===== config.mk =====
export PLATFORM = asap7
export DESIGN_NAME = shift_seq_ctrl
export DESIGN_NICKNAME = d
export VERILOG_FILES = /design/src/rtl/shift_seq_ctrl.sv
export SDC_FILE = /design/constraint.sdc
export NUM_CORES = 1
export LEC_CHECK = 0
export ABC_AREA = 1
export BUFFER_PORTS_ARGS = -buffer_cell BUFx2_ASAP7_75t_R
export CAP_MARGIN = 40
export CORE_MARGIN = 1
export CORE_UTILIZATION = 35
export CORNER = WC
export DETAILED_ROUTE_END_ITERATION = 8
export PLACE_DENSITY = 0.65
export SLEW_MARGIN = 20
export SYNTH_ARGS = -nofsm -noshare
export SYNTH_HDL_FRONTEND = slang
export SYNTH_SLANG_ARGS = --single-unit
export TNS_END_PERCENT = 20

===== constraint.sdc =====
# times in ps, capacitances in fF
create_clock -name clk -period 590 [get_ports clk]
set_clock_uncertainty 15 [all_clocks]
set_input_delay 29.5 -clock clk [delete_from_list [all_inputs] [get_ports clk]]
set_output_delay 29.5 -clock clk [all_outputs]
set_load 2 [all_outputs]

===== src/rtl/shift_seq_ctrl.sv =====
// Multi-cycle shift sequencer: drives an external combinational 32-bit logical barrel shifter
// over one or two passes to build SLL, SRL, SRA, ROL and ROR behind valid/ready handshakes.
module shift_seq_ctrl #(
  parameter int unsigned DATA_W       = 32,
  parameter bit          ALLOW_ROTATE = 1'b1
) (
  input  logic              clk,
  input  logic              rst_n,
  input  logic              req_valid,
  output logic              req_ready,
  input  logic [2:0]        req_op,
  input  logic [DATA_W-1:0] req_data,
  input  logic [DATA_W-1:0] req_amt,
  output logic              resp_valid,
  input  logic              resp_ready,
  output logic [DATA_W-1:0] resp_data,
  output logic              resp_err,
  output logic [DATA_W-1:0] sh_inp,
  output logic              sh_dir,
  output logic [DATA_W-1:0] sh_amt,
  input  logic [DATA_W-1:0] sh_out
);

  localparam logic [2:0] OpSll = 3'b000;
  localparam logic [2:0] OpSrl = 3'b001;
  localparam logic [2:0] OpSra = 3'b010;
  localparam logic [2:0] OpRol = 3'b011;
  localparam logic [2:0] OpRor = 3'b100;

  localparam logic [DATA_W-1:0] FullW   = DATA_W'(DATA_W);
  localparam logic [DATA_W-1:0] AllOnes = '1;

  typedef enum logic [1:0] {StIdle, StPass1, StPass2, StDone} state_e;

  state_e            r_state;
  state_e            w_state_next;
  logic [2:0]        r_op;
  logic [DATA_W-1:0] r_data;
  logic [DATA_W-1:0] r_amt;
  logic [DATA_W-1:0] r_r1;
  logic              r_illegal;
  logic [DATA_W-1:0] r_resp_data;
  logic              r_resp_err;

  logic              w_req_legal;
  logic              w_single_pass;
  logic [DATA_W-1:0] w_sra_n;
  logic [DATA_W-1:0] w_rot_n;
  logic [DATA_W-1:0] w_pass2_res;

  assign w_req_legal = (req_op == OpSll) || (req_op == OpSrl) || (req_op == OpSra) ||
                       (ALLOW_ROTATE && ((req_op == OpRol) || (req_op == OpRor)));

  assign w_single_pass = (r_op == OpSll) || (r_op == OpSrl);
  assign w_sra_n       = (r_amt > FullW) ? FullW : r_amt;
  assign w_rot_n       = {{(DATA_W-5){1'b0}}, r_amt[4:0]};

  // SRA fills vacated high bits with ones only for negative operands; rotates merge both halves.
  assign w_pass2_res = (r_op == OpSra) ? (r_data[DATA_W-1] ? (r_r1 | sh_out) : r_r1)
                                       : (r_r1 | sh_out);

  assign resp_valid = (r_state == StDone);
  assign resp_data  = r_resp_data;
  assign resp_err   = r_resp_err;

  always_comb begin
    w_state_next = r_state;
    req_ready    = 1'b0;
    sh_inp       = '0;
    sh_dir       = 1'b0;
    sh_amt       = '0;
    unique case (r_state)
      StIdle: begin
        req_ready = 1'b1;
        if (req_valid) w_state_next = StPass1;
      end
      StPass1: begin
        // Illegal ops idle here one cycle so their latency matches SLL/SRL.
        if (!r_illegal) begin
          case (r_op)
            OpSll: begin sh_inp = r_data; sh_dir = 1'b1; sh_amt = r_amt;   end
            OpSrl: begin sh_inp = r_data; sh_dir = 1'b0; sh_amt = r_amt;   end
            OpSra: begin sh_inp = r_data; sh_dir = 1'b0; sh_amt = w_sra_n; end
            OpRol: begin sh_inp = r_data; sh_dir = 1'b1; sh_amt = w_rot_n; end
            OpRor: begin sh_inp = r_data; sh_dir = 1'b0; sh_amt = w_rot_n; end
            default: ;
          endcase
        end
        w_state_next = (r_illegal || w_single_pass) ? StDone : StPass2;
      end
      StPass2: begin
        case (r_op)
          OpSra: begin sh_inp = AllOnes; sh_dir = 1'b1; sh_amt = FullW - w_sra_n; end
          OpRol: begin sh_inp = r_data;  sh_dir = 1'b0; sh_amt = FullW - w_rot_n; end
          OpRor: begin sh_inp = r_data;  sh_dir = 1'b1; sh_amt = FullW - w_rot_n; end
          default: ;
        endcase
        w_state_next = StDone;
      end
      StDone: begin
        if (resp_ready) w_state_next = StIdle;
      end
      default: w_state_next = StIdle;
    endcase
  end

  always_ff @(posedge clk or negedge rst_n) begin
    if (!rst_n) begin
      r_state     <= StIdle;
      r_op        <= '0;
      r_data      <= '0;
      r_amt       <= '0;
      r_r1        <= '0;
      r_illegal   <= 1'b0;
      r_resp_data <= '0;
      r_resp_err  <= 1'b0;
    end else begin
      r_state <= w_state_next;
      unique case (r_state)
        StIdle: begin
          if (req_valid) begin
            r_op      <= req_op;
            r_data    <= req_data;
            r_amt     <= req_amt;
            r_illegal <= !w_req_legal;
          end
        end
        StPass1: begin
          r_r1 <= sh_out;
          if (r_illegal) begin
            r_resp_data <= '0;
            r_resp_err  <= 1'b1;
          end else if (w_single_pass) begin
            r_resp_data <= sh_out;
            r_resp_err  <= 1'b0;
          end
        end
        StPass2: begin
          r_resp_data <= w_pass2_res;
          r_resp_err  <= 1'b0;
        end
        default: ;
      endcase
    end
  end

endmodule


After elaboration in Yosys (flattened, before gate mapping)
Index checks and enable logic that the tools add are counted.
Widths: inputs -> output; s select.
- muxes and demuxes: 26
- order comparisons: 1
- eq/ne operators: 14
- $add $sub $neg: 2
- reductions and logical operators: 19
- bitwise operators: 1
- operator list (kind ; number):
    $pmux 32 s2 ; 5
    $mux 32 ; 8
    $pmux 32 s3 ; 1
    $gt 32x6->1 const B ; 1
    $or 32x32->32 ; 1
    $sub 6x32->32 const A ; 1
    $eq 3x2->1 const B ; 4
    $pmux 2 s4 ; 1
    $reduce_or 2->1 ; 4
    $mux 1 ; 7
    $sub 6x5->7 const A ; 1
    $eq 3x1->1 const B ; 2
    $eq 3x3->1 const B ; 2
    $logic_not 3->1 ; 2
    $logic_or 1x1->1 ; 6
    $reduce_and 2->1 ; 3
    $reduce_or 5->1 ; 1
    $eq 2x2->1 const B ; 2
    $mux 2 ; 2
    $pmux 1 s2 ; 2
    $ne 3x3->1 const B ; 1
    $eq 2x1->1 const B ; 1
    $logic_not 2->1 ; 1
    $ne 2x1->1 const B ; 1
    3 further kinds ; 3
- register bits after elaboration: 135
- logic and storage cells: 71

Longest topological paths before layout
Gate-level depths: netlist (run 1).
- depth after elaboration: 5
- depth in mapped cells: 9

Worst setup path after synthesis (run 1)
No wires, ideal clock.
- path type: register to output
- start: register r_amt[0]
- end: output port sh_amt[11]
- path buffers: 1
- arrival time: 402.1 ps
- setup slack: 143.4 ps
- stages on the path, launching flop included: 9
- cells stage by stage: DFFASRHQNx1 -> AND2x4 -> NAND2x2 -> NOR2x1 -> OAI21x1 -> NOR2x2 -> NOR2x2 -> BUFx12f -> NOR3x1
- longest elaborated chain between the ends: 5
- elaborated cells on any way between the ends: 8
- ends and longest elaborated chain (item ; line ; RTL):
    from (decl) ; 39 ; logic [DATA_W-1:0] r_amt;
    from (signal assigned) ; 124 ; r_amt <= req_amt;
    $gt 32x6->1 ; 55 ; assign w_sra_n = (r_amt > FullW) ? FullW : r_amt;
    $mux 32 ; 55 ;
    $sub 6x32->32 or $pmux 32 s3 (tied branches) ; 93, 80 ;
    $pmux 32 s2 or $mux 32 (tied branches) ; 92, 79 ;
    $pmux 32 s2 (*) ; 72 ; unique case (r_state)
    to (decl) ; 20 ; output logic [DATA_W-1:0] sh_amt,
Mark *: on every way between the ends. The rest lies on a longest branch, timed or not.

Worst setup path in the final report (run 1)
- start: register r_op[1]
- end: output port sh_inp[4]
- longest elaborated chain between the ends: 5
- elaborated cells on any way between the ends: 11
- ends and longest elaborated chain (item ; line ; RTL):
    from (decl) ; 37 ; logic [2:0] r_op;
    from (signal assigned) ; 122 ; r_op <= req_op;
    $eq 3x1->1, or another cell as far along ; 80 ; case (r_op)
    $reduce_or 5->1 (no line) ; -- ;
    $mux 32 ; 80 ;
    $mux 32 ; 79 ; if (!r_illegal) begin
    $pmux 32 s2 (*) ; 72 ;
    to (decl) ; 18 ; output logic [DATA_W-1:0] sh_inp,
Marks and branches as above.

==> report_table.html, run 1 <==
<table>
<tr><th>Metric</th><th>Value</th></tr>
<tr><th colspan="2">CTS</th></tr>
<tr><td>TritonCTS clock tree</td><td>built</td></tr>
<tr><td>Root cell of the clock tree</td><td>BUFx4_ASAP7_75t_R</td></tr>
<tr><td>Number of clock sinks seen by CTS</td><td>135</td></tr>
<tr><td>CTS max path bufs</td><td>2</td></tr>
<tr><td>TritonCTS Buffers</td><td>17</td></tr>
<tr><td>Clock transition at the register clock pins on the worst setup and hold paths after CTS</td><td>23 ps</td></tr>
<tr><td>H-tree levels</td><td>4</td></tr>
<tr><td>Clock Latency Late Sink</td><td>124 ps</td></tr>
<tr><th colspan="2">Worst setup path</th></tr>
<tr><td>Path type of the worst setup path</td><td>flop to output pin</td></tr>
<tr><td>Required time at the worst-slack endpoint</td><td>546 ps</td></tr>
<tr><td>Data arrival at the endpoint of the critical path</td><td>536 ps</td></tr>
<tr><td>Slowest cell on the critical path</td><td>DFFASRHQNx1_ASAP7_75t_R</td></tr>
<tr><td>Number of buffers and inverters on the critical path</td><td>3</td></tr>
<tr><td>Max stage delay on crit path</td><td>108 ps</td></tr>
<tr><td>Critical Path Sink Type</td><td>output pin</td></tr>
<tr><td>Worst path most repeated cell</td><td>AO21x1_ASAP7_75t_R</td></tr>
<tr><td>Cell type group with the largest total delay on the critical path</td><td>flip-flops</td></tr>
<tr><td>Kind of start point of the critical path</td><td>flop</td></tr>
<tr><td>Sequence of cells on the critical path</td><td>AND2x2 &gt; NOR2x1 &gt; INVx1 &gt; AND2x4 &gt; AO21x1 &gt; BUFx10 &gt; AO21x1 &gt; BUFx2</td></tr>
<tr><td>Critical path peak fanout</td><td>32</td></tr>
<tr><th colspan="2">Final layout</th></tr>
<tr><td># fillers</td><td>1460</td></tr>
<tr><td>Antenna Diode Count</td><td>0</td></tr>
<tr><td>Nets</td><td>1660</td></tr>
<tr><td>Most frequent standard cell in the layout excluding fill and tap cells</td><td>BUFx2_ASAP7_75t_R</td></tr>
<tr><td>Final standard cell area without fillers</td><td>169.1 um^2</td></tr>
<tr><td>Layout cell share with drive strength beyond 1</td><td>0.4837</td></tr>
<tr><td>Layout overhead on the synthesized area</td><td>56.02%</td></tr>
<tr><td>Most used cells in the layout excluding fill and tap cells</td><td>624 x BUFx2_ASAP7_75t_R, 169 x AO21x1_ASAP7_75t_R, 135 x DFFASRHQNx1_ASAP7_75t_R, 135 x TIEHIx1_ASAP7_75t_R, 115 x NOR2x1_ASAP7_75t_R</td></tr>
<tr><th colspan="2">Detailed routing</th></tr>
<tr><td>M2 Wirelength</td><td>1038 um</td></tr>
<tr><td>Routed wire length per instance</td><td>1.732 um</td></tr>
<tr><td>Total detailed-routing wirelength</td><td>2939 um</td></tr>
<tr><td>First-pass iteration count of the detailed router</td><td>4</td></tr>
<tr><td>Routed wl M3</td><td>1470 um</td></tr>
<tr><td>Number of nets with antenna violations after routing</td><td>0</td></tr>
<tr><td>Drt initial violations</td><td>159</td></tr>
<tr><td>Via density per instance</td><td>5.912</td></tr>
<tr><td>DRC viols</td><td>0</td></tr>
<tr><td>Routed via count</td><td>10033</td></tr>
<tr><td>Wire length on M4</td><td>326 um</td></tr>
<tr><th colspan="2">GRT</th></tr>
<tr><td>Pin count of the biggest net entering global routing</td><td>75</td></tr>
<tr><td>M4 Track Usage GR</td><td>0.03520</td></tr>
<tr><td>Aggregate global routing overflow</td><td>0</td></tr>
<tr><td>Gr busiest metal</td><td>M2</td></tr>
<tr><td>Total global-route track usage</td><td>0.08642</td></tr>
<tr><td>GR Util M3</td><td>0.1790</td></tr>
<tr><td>Via count of the first global-routing pass</td><td>8920</td></tr>
<tr><td>GR Util M2</td><td>0.1831</td></tr>
<tr><td>First-pass GRT wire length</td><td>4289 um</td></tr>
<tr><th colspan="2">Placement</th></tr>
<tr><td>Port buffer count</td><td>202</td></tr>
<tr><td>GPL Wtd Cong</td><td>0.5521</td></tr>
<tr><td>Hpwl dp</td><td>1754 um</td></tr>
<tr><td>Area after DPL</td><td>130.6 um^2</td></tr>
<tr><th colspan="2">Synth</th></tr>
<tr><td>Yosys warning total</td><td>1</td></tr>
<tr><td>Cell variety after synth</td><td>28</td></tr>
<tr><td>Cell Area, Synth</td><td>108.4 um^2</td></tr>
<tr><td>Predominant post-synthesis flop cell</td><td>DFFASRHQNx1_ASAP7_75t_R</td></tr>
<tr><td>Average footprint of a synthesized cell</td><td>0.1377 um^2</td></tr>
<tr><td>Count of state elements after synthesis</td><td>135</td></tr>
<tr><td>Number of cells produced by synthesis</td><td>787</td></tr>
<tr><td>Sequential-to-total area share from yosys stat</td><td>0.4722</td></tr>
<tr><td>Synth async-reset ratio</td><td>1.000</td></tr>
<tr><th colspan="2">Timing</th></tr>
<tr><td>Min cycle time layout</td><td>580.1 ps</td></tr>
<tr><td>Pin slew with the least headroom to its limit</td><td>221.3 ps</td></tr>
<tr><td>Count of final max-slew check failures</td><td>0</td></tr>
<tr><td>Setup-failing EPs final</td><td>0</td></tr>
<tr><td>Max Freq</td><td>1724 MHz</td></tr>
<tr><td>Crit share post-route</td><td>0.9832</td></tr>
<tr><td>Slew margin rel.</td><td>0.3083</td></tr>
<tr><td>Final number of hold-violating endpoints</td><td>0</td></tr>
<tr><td>Unrepaired setup endpoints after global routing</td><td>yes</td></tr>
<tr><th colspan="2">Die</th></tr>
<tr><td>Vertical die dimension</td><td>19.60 um</td></tr>
<tr><td>Core area</td><td>303.3 um^2</td></tr>
<tr><td>Width of the die</td><td>19.60 um</td></tr>
<tr><td>Full die area</td><td>384.0 um^2</td></tr>
<tr><td>Site Rows</td><td>64</td></tr>
<tr><td>Total I/O pin count</td><td>203</td></tr>
<tr><td>Initial core utilization</td><td>0.3574</td></tr>
<tr><th colspan="2">Power and ir drop</th></tr>
<tr><td>Switching share of total power</td><td>0.3959</td></tr>
<tr><td>Power spent charging and discharging nets</td><td>0.0006002 W</td></tr>
<tr><td>Combinational power share</td><td>0.575</td></tr>
<tr><td>Sequential fraction of design power</td><td>0.289</td></tr>
<tr><td>Total leakage power</td><td>1774 nW</td></tr>
<tr><td>Final total power</td><td>0.001516 W</td></tr>
<tr><td>Total power density per cell area</td><td>8967 nW/um^2</td></tr>
<tr><td>Clock Power Share</td><td>0.136</td></tr>
<tr><td>Internal power consumption</td><td>0.0009142 W</td></tr>
<tr><td>Peak supply drop</td><td>3838 uV</td></tr>
<tr><th colspan="2">Run</th></tr>
<tr><td>Max cap viols</td><td>0</td></tr>
<tr><th colspan="2">Status</th></tr>
<tr><td>Run status</td><td>finished, final reports clean</td></tr>
<tr><th colspan="2">Min path</th></tr>
<tr><td>Type of the worst min-delay path</td><td>primary input to asynchronous set/reset pin</td></tr>
</table>
[synthesized netlist by cell type (2+ instances only)]
library cell / count / share of area
XOR2x2_ASAP7_75t_R: 3 / 0.0044
OA21x2_ASAP7_75t_R: 33 / 0.031
NOR3x1_ASAP7_75t_R: 25 / 0.037
DFFASRHQNx1_ASAP7_75t_R: 135 / 0.47
AND2x4_ASAP7_75t_R: 2 / 0.0027
BUFx12f_ASAP7_75t_R: 2 / 0.0048
AO21x1_ASAP7_75t_R: 169 / 0.14
INVx2_ASAP7_75t_R: 3 / 0.0016
BUFx4f_ASAP7_75t_R: 3 / 0.0032
NOR2x2_ASAP7_75t_R: 2 / 0.0027
AND3x1_ASAP7_75t_R: 7 / 0.0057
INVx1_ASAP7_75t_R: 116 / 0.047
AND2x2_ASAP7_75t_R: 10 / 0.0081
AO32x1_ASAP7_75t_R: 2 / 0.0022
AOI21x1_ASAP7_75t_R: 3 / 0.0032
OAI21x1_ASAP7_75t_R: 6 / 0.0065
OAI22x1_ASAP7_75t_R: 34 / 0.046
NAND2x1_ASAP7_75t_R: 58 / 0.047
NAND3x1_ASAP7_75t_R: 3 / 0.0044
OR3x1_ASAP7_75t_R: 4 / 0.0032
NOR2x1_ASAP7_75t_R: 116 / 0.094
BUFx2_ASAP7_75t_R: 45 / 0.030
[stage by stage]
| step | utilization | setup slack [ps] | std cells | hold WS [ps] | setup TNS [ps] |
|---|---|---|---|---|---|
| finish | 0.5575 | 9.891 | 1697 | 12.56 | 0 |
| global placement | 0.4307 | 81.85 | 1221 | 48.50 | 0 |
| floorplan | - | 143.4 | 921 | -13.75 | 0 |
| global route | 0.5575 | -17.15 | 1697 | 13.07 | -510.3 |
| detailed placement | 0.4307 | 82.99 | 1221 | 44.89 | 0 |
| CTS | 0.5178 | -3.156 | 1542 | -76.59 | -10.66 |
[state kept, by name, indices dropped and copies added (netlist names)]
signal	flops
r_op	3
resp_err	1
r_data	32
r_illegal	1
r_state	2
r_amt	32
resp_data	32
r_r1	32
[cell type report]
type / count / area, um^2 / area share
Clock buffer: 21 / 3.995 / 0.02363
Clock inverter: 10 / 0.8602 / 0.005088
Inverter: 119 / 5.307 / 0.03139
Multi-Input combinational cell: 481 / 47.73 / 0.2823
Sequential cell: 135 / 51.18 / 0.3027
Tap cell: 128 / 3.732 / 0.02207
Tie cell: 135 / 5.905 / 0.03492
Timing Repair Buffer: 668 / 50.37 / 0.2979
[final timing paths]
| path | startpoint | to | slack [ps] | depth (start not counted) |
|---|---|---|---|---|
| max reg2reg | r_state[1] | r_data[23] | 112 | 5 |
| min reg2reg | resp_data[14] | resp_data[14] | 68 | 1 |
| min | rst_n | r_r1[25] | 13 | 6 |
| max in group asynchronous | rst_n | resp_data[0] | 440 | 7 |
| min in group clk | resp_ready | r_state[1] | 19 | 6 |
| max | r_op[1] | sh_inp[4] | 10 | 8 |
[tightest hold or removal path: stages]
cell                delay (ps)
BUFx2_ASAP7_75t_R           19
BUFx2_ASAP7_75t_R           23
BUFx2_ASAP7_75t_R           23
BUFx2_ASAP7_75t_R           25
BUFx6f_ASAP7_75t_R          22
BUFx8_ASAP7_75t_R           54
[routing by layer]
layer,up-vias,part of all wire
M7,-,0
M6,0,0
M5,0,0.035
M4,112,0.11
M3,635,0.50
M2,5355,0.35
M1,3931,-
[power groups by stage]
stage / registers (W) / logic [W] / clock network (W)
final: 0.000439 / 0.000871 / 0.000206
after global routing: 0.000445 / 0.000917 / 0.000217
after CTS: 0.000438 / 0.000823 / 0.000209
after detailed placement: 0.000459 / 0.000678 / 0
after global placement: 0.000458 / 0.000673 / 0
after floorplan: 0.000445 / 0.000559 / 0
[cell families after synthesis]
| group | share of synthesized area |
|---|---|
| compound gates | 0.2263 |
| xor+xnor | 0.004440 |
| buf+inv | 0.08758 |
| flops | 0.4722 |
| other cells | 0.0004036 |
| simple gates | 0.2091 |
[timing repair]
item	in CTS	in global routing
endpoints found under the hold margin	212	131
hold buffers	259	148
pin swaps	1	10
gates cloned	0	2
setup buffers	31	5
endpoints found under the setup margin	58	62
Power figures use the tool's default switching activity.
==> run 2, diff against run 1 <==
==> constraint.sdc (replaced) <==
# times in ps, capacitances in fF
create_clock -name clk -period 590 [get_ports clk]
set_clock_uncertainty 15 [all_clocks]
set_input_delay 118 -clock clk [delete_from_list [all_inputs] [get_ports clk]]
set_output_delay 118 -clock clk [all_outputs]
set_load 2 [all_outputs]
==> run 2 against run 1 <==
Effect of this change:
- the flow now finishes with violations (negative setup slack)
- maximum frequency fell by 13%
- flip-flop and latch count unchanged
- first-iteration DRC count up 16%
- critical path depth is 2 higher
- combinational power shrank 14%
- core utilization is 9.3 points lower
- global-route usage shrank 0.65 points
- die area is the same
- wire length down 14%
- sequential power is essentially flat
- clock-buffer cell count is 1 lower
- clock power is essentially flat
==> report_table.html, run 2 (synthesized netlist as in run 1, its figures left out) <==
<table>
<tr><th>Metric</th><th>Value</th></tr>
<tr><th colspan="2">Status</th></tr>
<tr><td>Run status</td><td>complete, but fails checks</td></tr>
<tr><td>Failing checks</td><td>negative setup slack</td></tr>
<tr><th colspan="2">Worst setup path</th></tr>
<tr><td>Max stage delay on crit path</td><td>98 ps (-10 ps)</td></tr>
<tr><td>Path type of the worst setup path</td><td>flop to output pin</td></tr>
<tr><td>Reg-to-reg endpoint</td><td>resp_err</td></tr>
<tr><td>Worst reg2reg path depth</td><td>6 (+1)</td></tr>
<tr><td>Critical Path Sink Type</td><td>output pin</td></tr>
<tr><td>Required time at the worst-slack endpoint</td><td>457 ps (-88 ps)</td></tr>
<tr><td>Kind of start point of the critical path</td><td>flop</td></tr>
<tr><td>Slowest cell on the critical path</td><td>DFFASRHQNx1_ASAP7_75t_R</td></tr>
<tr><td>Data arrival at the endpoint of the critical path</td><td>533 ps (-3 ps)</td></tr>
<tr><td>Worst R2R Setup Slack</td><td>75 ps (-37 ps)</td></tr>
<tr><td>Sequence of cells on the critical path</td><td>NAND2x1 &gt; NOR2x1 &gt; NAND2x1 &gt; NOR2x1 &gt; NAND2x1 &gt; NOR2x2 &gt; NOR2x2 &gt; BUFx12f &gt; NOR3x1 &gt; BUFx3</td></tr>
<tr><td>Worst setup path startpoint</td><td>r_amt[16]</td></tr>
<tr><td>Launching point of the worst reg2reg path</td><td>r_illegal</td></tr>
<tr><td>Worst path most repeated cell</td><td>NAND2x1_ASAP7_75t_R</td></tr>
<tr><td>Critical path peak fanout</td><td>18 (-44%)</td></tr>
<tr><th colspan="2">Min path</th></tr>
<tr><td>Type of the worst min-delay path</td><td>primary input to flop</td></tr>
<tr><td>Hold-critical path endpoint</td><td>r_amt[31]</td></tr>
<tr><td>Hold Path Depth</td><td>2</td></tr>
<tr><td>Start point of the worst hold path</td><td>req_amt[31]</td></tr>
<tr><th colspan="2">Final layout</th></tr>
<tr><td># fillers</td><td>1600 (+9.6%)</td></tr>
<tr><td>Most frequent standard cell in the layout excluding fill and tap cells</td><td>BUFx2_ASAP7_75t_R</td></tr>
<tr><td>Final standard cell count with taps included and fillers excluded</td><td>1302 (-23%)</td></tr>
<tr><td>Nets</td><td>1264 (-24%)</td></tr>
<tr><td>Most used cells in the layout excluding fill and tap cells</td><td>207 x BUFx2_ASAP7_75t_R, 169 x AO21x1_ASAP7_75t_R, 135 x DFFASRHQNx1_ASAP7_75t_R, 135 x TIEHIx1_ASAP7_75t_R, 115 x NOR2x1_ASAP7_75t_R</td></tr>
<tr><td>Layout overhead on the synthesized area</td><td>29.91%</td></tr>
<tr><td>Layout cell share with drive strength beyond 1</td><td>0.3101 (-0.1737)</td></tr>
<tr><td>Antenna Diode Count</td><td>0 (unchanged)</td></tr>
<tr><th colspan="2">Timing</th></tr>
<tr><td>Min cycle time layout</td><td>665.6 ps (+85.44 ps)</td></tr>
<tr><td>Post-route setup TNS</td><td>-3914 ps (-3914 ps)</td></tr>
<tr><td>Setup-failing EPs final</td><td>64 (+64)</td></tr>
<tr><td>Count of final max-slew check failures</td><td>0 (unchanged)</td></tr>
<tr><td>Unrepaired setup endpoints after global routing</td><td>yes</td></tr>
<tr><td>Max Freq</td><td>1503 MHz (-13%)</td></tr>
<tr><td>Slew margin rel.</td><td>0.2513 (-0.05698)</td></tr>
<tr><td>Final worst hold slack</td><td>7.170 ps (-5.395 ps)</td></tr>
<tr><td>Final number of hold-violating endpoints</td><td>0 (unchanged)</td></tr>
<tr><td>Final worst setup slack</td><td>-75.55 ps (-85.44 ps)</td></tr>
<tr><td>Pin slew with the least headroom to its limit</td><td>239.6 ps (+18.23 ps)</td></tr>
<tr><td>Crit share post-route</td><td>1.128 (+0.1448)</td></tr>
<tr><th colspan="2">CTS</th></tr>
<tr><td>H-tree levels</td><td>4 (unchanged)</td></tr>
<tr><td>TritonCTS Buffers</td><td>17 (unchanged)</td></tr>
<tr><td>Number of clock sinks seen by CTS</td><td>135 (unchanged)</td></tr>
<tr><td>CTS max path bufs</td><td>2 (unchanged)</td></tr>
<tr><td>Root cell of the clock tree</td><td>BUFx4_ASAP7_75t_R</td></tr>
<tr><td>Clock transition at the register clock pins on the worst setup and hold paths after CTS</td><td>26 ps (+3 ps)</td></tr>
<tr><td>TritonCTS clock tree</td><td>built</td></tr>
<tr><td>Clock Latency Late Sink</td><td>124 ps (about the same)</td></tr>
<tr><th colspan="2">Detailed routing</th></tr>
<tr><td>Routed via count</td><td>8143 (-19%)</td></tr>
<tr><td>Routed wire length per instance</td><td>1.931 um (+11%)</td></tr>
<tr><td>Number of nets with antenna violations after routing</td><td>0 (unchanged)</td></tr>
<tr><td>First-pass iteration count of the detailed router</td><td>4 (unchanged)</td></tr>
<tr><td>Drt initial violations</td><td>184 (+16%)</td></tr>
<tr><td>Total detailed-routing wirelength</td><td>2514 um (-14%)</td></tr>
<tr><td>Via density per instance</td><td>6.254 (+5.8%)</td></tr>
<tr><td>DRC viols</td><td>0 (unchanged)</td></tr>
<tr><th colspan="2">Die</th></tr>
<tr><td>Initial core utilization</td><td>0.3574 (unchanged)</td></tr>
<tr><td>Width of the die</td><td>19.60 um (unchanged)</td></tr>
<tr><td>Total I/O pin count</td><td>203 (unchanged)</td></tr>
<tr><td>Site Rows</td><td>64 (unchanged)</td></tr>
<tr><td>Vertical die dimension</td><td>19.60 um (unchanged)</td></tr>
<tr><td>Full die area</td><td>384.0 um^2 (unchanged)</td></tr>
<tr><td>Core area</td><td>303.3 um^2 (unchanged)</td></tr>
<tr><th colspan="2">GRT</th></tr>
<tr><td>First-pass GRT wire length</td><td>3951 um (-7.9%)</td></tr>
<tr><td>Via count of the first global-routing pass</td><td>7693 (-14%)</td></tr>
<tr><td>Pin count of the biggest net entering global routing</td><td>81 (+8.0%)</td></tr>
<tr><td>Aggregate global routing overflow</td><td>0 (unchanged)</td></tr>
<tr><td>Total global-route track usage</td><td>0.07992 (-0.006495)</td></tr>
<tr><th colspan="2">Power and ir drop</th></tr>
<tr><td>Total leakage power</td><td>1405 nW (-21%)</td></tr>
<tr><td>Total power density per cell area</td><td>9878 nW/um^2 (+10%)</td></tr>
<tr><td>Final total power</td><td>0.001391 W (-8.3%)</td></tr>
<tr><td>Peak supply drop</td><td>3855 uV (+0.44%)</td></tr>
<tr><th colspan="2">Placement</th></tr>
<tr><td>Port buffer count</td><td>202 (unchanged)</td></tr>
<tr><td>Worst slack, placed</td><td>29.39 ps (-53.60 ps)</td></tr>
<tr><td>DP Cell Count</td><td>1246 (+2.0%)</td></tr>
<tr><td>GPL Wtd Cong</td><td>0.5483 (-0.69%)</td></tr>
<tr><td>Hpwl dp</td><td>1780 um (+1.5%)</td></tr>
<tr><th colspan="2">Run</th></tr>
<tr><td>Max cap viols</td><td>0 (unchanged)</td></tr>
</table>
[run 2: cell type report]
cell class / count / area (um^2) / share of cell area
Tap cell: 128 / 3.732 / 0.02651
Tie cell: 135 / 5.905 / 0.04194
Clock buffer: 20 / 3.689 / 0.02620
Sequential cell: 135 / 51.18 / 0.3635
Inverter: 119 / 5.307 / 0.03770
Timing Repair Buffer: 272 / 21.87 / 0.1553
Multi-Input combinational cell: 481 / 47.73 / 0.3391
Clock inverter: 12 / 1.371 / 0.009735
[run 2: per-stage QoR]
step	instance area (um^2)	util
after floorplan	114.2	-
after global placement	132.5	0.4370
after detailed placement	132.5	0.4370
after CTS	139.3	0.4595
after global routing	140.8	0.4642
final	140.8	0.4642
[run 2: worst max path at each step]
| stage | to | slack, ps | cells past startpoint |
|---|---|---|---|
| 5_1_grt | sh_amt[24] | -100 | 10 |
| 6_report | sh_amt[29] | -76 | 10 |
| 2_1_floorplan | sh_amt[11] | 55 | 8 |
| 3_3_place_gp | sh_amt[13] | 34 | 10 |
| 3_5_place_dp | sh_amt[9] | 29 | 10 |
| 4_1_cts | sh_amt[29] | -76 | 10 |
[run 2: critical path: cells and delay by family, from the launching register on]
family                 cells  cell delay (ps)
AND/OR/NAND/NOR            8              222
flip-flops                 1               98
buffers and inverters      2               77
[run 2: power breakdown]
part | internal, W | switching [W] | leakage, nW
Clock | 0.000110 | 0.0000948 | 94.3
Sequential | 0.000360 | 0.0000755 | 310
Combinational | 0.000354 | 0.000395 | 1000
[run 2: timing repair]
| item | 4_1_cts | 5_1_grt |
|---|---|---|
| pin swaps | 15 | 16 |
| setup buffers | 11 | 1 |
| hold buffers | 0 | 9 |
| resized for setup | 46 | 15 |
| endpoints found under the setup margin | 64 | 64 |
| endpoints found under the hold margin | 0 | 10 |
[run 2: metal layers]
| layer | global-route usage | routed length, um | vias up |
|---|---|---|---|
| M7 | 0 | 0 | - |
| M6 | 0 | 0 | 0 |
| M5 | 0.03452 | 156 | 0 |
| M4 | 0.04037 | 291 | 112 |
| M3 | 0.1472 | 1134 | 468 |
| M2 | 0.1739 | 931 | 4423 |
| M1 | - | - | 3140 |
==> run 3, diff against run 2 <==
ABC_AREA = default   (was 1)
PLACE_DENSITY = 0.66   (was 0.65)
RECOVER_POWER = 100   (was default)
==> run 3 against run 2 <==
Effect of this change:
- largest cell class unchanged
- synthesized area fell by 4.1%
- setup slack worse by 21 ps
- register-to-register slack lost 38 ps
- the flow finishes with violations (max-slew violations, negative setup slack)
- critical endpoint is now sh_amt[7]
==> report_table.html, run 3 <==
<table>
<tr><th>Metric</th><th>Value</th></tr>
<tr><th colspan="2">Status</th></tr>
<tr><td>Run status</td><td>complete, but fails checks</td></tr>
<tr><td>Failing checks</td><td>max-slew violations, negative setup slack</td></tr>
<tr><th colspan="2">CTS</th></tr>
<tr><td>H-tree levels</td><td>4 (unchanged)</td></tr>
<tr><td>Clock Latency Late Sink</td><td>124 ps (about the same)</td></tr>
<tr><td>TritonCTS Buffers</td><td>17 (unchanged)</td></tr>
<tr><td>Root cell of the clock tree</td><td>BUFx4_ASAP7_75t_R</td></tr>
<tr><td>Clock transition at the register clock pins on the worst setup and hold paths after CTS</td><td>24 ps (-2 ps)</td></tr>
<tr><td>TritonCTS clock tree</td><td>built</td></tr>
<tr><td>Number of clock sinks seen by CTS</td><td>135 (unchanged)</td></tr>
<tr><td>CTS max path bufs</td><td>2 (unchanged)</td></tr>
<tr><th colspan="2">Final layout</th></tr>
<tr><td>Layout overhead on the synthesized area</td><td>32.26%</td></tr>
<tr><td>Most used cells in the layout excluding fill and tap cells</td><td>231 x BUFx2_ASAP7_75t_R, 140 x AO21x1_ASAP7_75t_R, 135 x DFFASRHQNx1_ASAP7_75t_R, 135 x TIEHIx1_ASAP7_75t_R, 108 x NOR2x1_ASAP7_75t_R</td></tr>
<tr><td>Antenna Diode Count</td><td>0 (unchanged)</td></tr>
<tr><td>Nets</td><td>1196 (-5.4%)</td></tr>
<tr><td>Most frequent standard cell in the layout excluding fill and tap cells</td><td>BUFx2_ASAP7_75t_R</td></tr>
<tr><td>Layout cell share with drive strength beyond 1</td><td>0.3436 (+0.03353)</td></tr>
<tr><td>Post-layout util</td><td>0.4705 (+0.006269)</td></tr>
<tr><th colspan="2">Power and ir drop</th></tr>
<tr><td>Peak supply drop</td><td>2929 uV (-24%)</td></tr>
<tr><td>Total power density per cell area</td><td>9493 nW/um^2 (-3.9%)</td></tr>
<tr><td>Total leakage power</td><td>1493 nW (+6.3%)</td></tr>
<tr><th colspan="2">Timing</th></tr>
<tr><td>Unrepaired setup endpoints after global routing</td><td>yes</td></tr>
<tr><td>Crit share post-route</td><td>1.163 (+0.03533)</td></tr>
<tr><td>Final number of hold-violating endpoints</td><td>0 (unchanged)</td></tr>
<tr><td>Post-route setup TNS</td><td>-5249 ps (-1335 ps)</td></tr>
<tr><td>Final worst setup slack</td><td>-96.40 ps (-20.85 ps)</td></tr>
<tr><td>Min cycle time layout</td><td>686.4 ps (+20.85 ps)</td></tr>
<tr><td>Count of final max-slew check failures</td><td>81 (+81)</td></tr>
<tr><td>Max Freq</td><td>1457 MHz (-3.0%)</td></tr>
<tr><td>Slew margin rel.</td><td>-0.7158 (-0.9671)</td></tr>
<tr><td>Setup-failing EPs final</td><td>64 (unchanged)</td></tr>
<tr><td>Pin slew with the least headroom to its limit</td><td>549.0 ps (+309.5 ps)</td></tr>
<tr><th colspan="2">Synth</th></tr>
<tr><td>Sequential-to-total area share from yosys stat</td><td>0.4925 (+0.02027)</td></tr>
<tr><td>Top cells by count, synth</td><td>142 x AO21x1_ASAP7_75t_R, 135 x DFFASRHQNx1_ASAP7_75t_R, 111 x NOR2x1_ASAP7_75t_R</td></tr>
<tr><td>Synth area leader</td><td>DFFASRHQNx1_ASAP7_75t_R</td></tr>
<tr><td>Synth async-reset ratio</td><td>1.000 (unchanged)</td></tr>
<tr><td>Leading cell type by number of instances after synthesis</td><td>AO21x1_ASAP7_75t_R</td></tr>
<tr><td>Fraction of post-synthesis cell area in the top cell type by area</td><td>0.4925 (+0.02027)</td></tr>
<tr><td>Cell types occupying the most area after synthesis</td><td>DFFASRHQNx1_ASAP7_75t_R 49%, AO21x1_ASAP7_75t_R 12%, NOR2x1_ASAP7_75t_R 9.3%</td></tr>
<tr><td>Cell Area, Synth</td><td>103.9 um^2 (-4.1%)</td></tr>
<tr><td>Predominant post-synthesis flop cell</td><td>DFFASRHQNx1_ASAP7_75t_R</td></tr>
<tr><td>Yosys warning total</td><td>1 (unchanged)</td></tr>
<tr><td>Average footprint of a synthesized cell</td><td>0.1447 um^2 (+5.1%)</td></tr>
<tr><td>Cell variety after synth</td><td>25 (-11%)</td></tr>
<tr><td>Number of cells produced by synthesis</td><td>718 (-8.8%)</td></tr>
<tr><td>Count of state elements after synthesis</td><td>135 (unchanged)</td></tr>
<tr><th colspan="2">Die</th></tr>
<tr><td>Total I/O pin count</td><td>203 (unchanged)</td></tr>
<tr><td>Width of the die</td><td>19.23 um (-1.9%)</td></tr>
<tr><td>Initial core utilization</td><td>0.3557 (-0.001609)</td></tr>
<tr><td>Core area</td><td>292.1 um^2 (-3.7%)</td></tr>
<tr><td>Vertical die dimension</td><td>19.23 um (-1.9%)</td></tr>
<tr><td>Site Rows</td><td>63 (-1.6%)</td></tr>
<tr><td>Full die area</td><td>369.8 um^2 (-3.7%)</td></tr>
<tr><th colspan="2">Worst setup path</th></tr>
<tr><td>Slowest cell on the critical path</td><td>DFFASRHQNx1_ASAP7_75t_R</td></tr>
<tr><td>Critical Path Sink Type</td><td>output pin</td></tr>
<tr><td>Sequence of cells on the critical path</td><td>AND4x1 &gt; AND5x1 &gt; AND3x2 &gt; NAND3x1 &gt; AO21x2 &gt; BUFx12f &gt; NOR2x1 &gt; BUFx3</td></tr>
<tr><td>Launching point of the worst reg2reg path</td><td>r_illegal</td></tr>
<tr><td>Data arrival at the endpoint of the critical path</td><td>553 ps (+21 ps)</td></tr>
<tr><td>Critical path peak fanout</td><td>8 (-10)</td></tr>
<tr><td>Required time at the worst-slack endpoint</td><td>457 ps (about the same)</td></tr>
<tr><td>Worst reg2reg path depth</td><td>6 (unchanged)</td></tr>
<tr><td>Reg-to-reg endpoint</td><td>resp_data[5]</td></tr>
<tr><td>Kind of start point of the critical path</td><td>flop</td></tr>
<tr><td>Worst R2R Setup Slack</td><td>37 ps (-38 ps)</td></tr>
<tr><td>Max stage delay on crit path</td><td>87 ps (-10 ps)</td></tr>
<tr><td>Path type of the worst setup path</td><td>flop to output pin</td></tr>
<tr><th colspan="2">Detailed routing</th></tr>
<tr><td>Via density per instance</td><td>6.398 (+2.3%)</td></tr>
<tr><td>First-pass iteration count of the detailed router</td><td>3 (-1)</td></tr>
<tr><td>Wire length on M4</td><td>271 um (-6.9%)</td></tr>
<tr><td>Top layer in use</td><td>M5</td></tr>
<tr><td>DRC viols</td><td>0 (unchanged)</td></tr>
<tr><td>Number of nets with antenna violations after routing</td><td>0 (unchanged)</td></tr>
<tr><td>Total detailed-routing wirelength</td><td>2387 um (-5.1%)</td></tr>
<tr><td>Routed wl M3</td><td>1084 um (-4.4%)</td></tr>
<tr><td>Drt initial violations</td><td>118 (-36%)</td></tr>
<tr><td>Routed wire length per instance</td><td>1.938 um (+0.34%)</td></tr>
<tr><td>Routed via count</td><td>7882 (-3.2%)</td></tr>
<tr><td>M2 Wirelength</td><td>920 um (-1.2%)</td></tr>
<tr><th colspan="2">Placement</th></tr>
<tr><td>GPL Wtd Cong</td><td>0.5412 (-1.3%)</td></tr>
<tr><td>Port buffer count</td><td>202 (unchanged)</td></tr>
<tr><td>Hpwl dp</td><td>1699 um (-4.5%)</td></tr>
<tr><th colspan="2">Min path</th></tr>
<tr><td>Type of the worst min-delay path</td><td>primary input to flop</td></tr>
<tr><td>Hold-critical path endpoint</td><td>r_amt[18]</td></tr>
<tr><td>Hold Path Depth</td><td>2 (unchanged)</td></tr>
<tr><td>Start point of the worst hold path</td><td>req_amt[18]</td></tr>
<tr><th colspan="2">GRT</th></tr>
<tr><td>Aggregate global routing overflow</td><td>0 (unchanged)</td></tr>
<tr><td>Pin count of the biggest net entering global routing</td><td>81 (unchanged)</td></tr>
<tr><td>First-pass GRT wire length</td><td>3746 um (-5.2%)</td></tr>
<tr><td>Via count of the first global-routing pass</td><td>7468 (-2.9%)</td></tr>
<tr><td>Total global-route track usage</td><td>0.07910 (-0.0008224)</td></tr>
<tr><th colspan="2">Run</th></tr>
<tr><td>Max cap viols</td><td>0 (unchanged)</td></tr>
</table>
[run 3: power by group]
group / total, W / switching (W) / leakage [nW] / internal, W
Clock: 0.000212 / 0.0000882 / 100 / 0.000124
Combinational: 0.000658 / 0.000344 / 1080 / 0.000313
Sequential: 0.000435 / 0.0000782 / 310 / 0.000356
[run 3: layout make-up]
class / count / area [um^2]
flip-flops and latches: 135 / 51.18
fillers: 1530 / 154.7
tie cells: 135 / 5.905
repair buffers: 273 / 22.61
clock buffers: 22 / 4.301
well taps: 126 / 3.674
multi-input cells: 454 / 45.59
clock inverters: 10 / 0.8019
inverters: 77 / 3.368
[run 3: worst max-delay path, delay by kind of cell (launching register included)]
family	cells	cell delay, ps
buffers and inverters	2	74
AOI/OAI and AO/OA	1	61
DFF	1	87
and+or+nand+nor	5	201
[run 3: repair_timing]
item | 4_1_cts | 5_1_grt
cloned | 2 | 1
resized for setup | 69 | 7
setup buffers | 4 | 4
endpoints found under the setup margin | 64 | 64
hold buffers | 1 | 5
pin swaps | 13 | 7
endpoints found under the hold margin | 1 | 5
[run 3: how the worst max path moves through the flow]
stage	start	to	slack [ps]
after floorplan	r_amt[23]	sh_amt[11]	47
after global placement	r_amt[25]	sh_amt[31]	26
after detailed placement	r_amt[25]	sh_amt[31]	19
after CTS	r_amt[25]	sh_amt[21]	-98
after global routing	r_amt[30]	sh_amt[19]	-115
final	r_amt[23]	sh_amt[7]	-96
[run 3: metrics by stage]
step | hold slack (ps) | std cells | setup WS [ps] | power [W] | area [um^2]
floorplan | 64.62 | 852 | 46.70 | 0.0009258 | 109.8
global placement | 67.26 | 1183 | 25.96 | 0.001073 | 128.9
detailed placement | 67.97 | 1183 | 18.92 | 0.001078 | 128.9
CTS | 2.325 | 1222 | -98.01 | 0.001308 | 137.0
global route | 0.06820 | 1232 | -115.1 | 0.001359 | 137.4
finish | 7.851 | 1232 | -96.40 | 0.001305 | 137.4
[run 3: metal layers]
| layer | global-route usage | vias to the layer above |
|---|---|---|
| M2 | 0.1746 | 4336 |
| M7 | 0 | - |
| M6 | 0 | 0 |
| M1 | - | 2983 |
| M5 | 0.02713 | 0 |
| M3 | 0.1475 | 456 |
| M4 | 0.04239 | 107 |
[run 3: logic make-up (layout without fill, tap and decap cells)]
| family | Yosys count | count (layout) | synth area share |
|---|---|---|---|
| AOI/OAI and AO/OA | 254 | 254 | 0.2506 |
| and+or+nand+nor | 198 | 198 | 0.1807 |
| DFF | 135 | 135 | 0.4925 |
| buffers and inverters | 128 | 382 | 0.07268 |
| xor gates and xnor gates | 2 | 2 | 0.003087 |
| other | 1 | 135 | 0.0004209 |
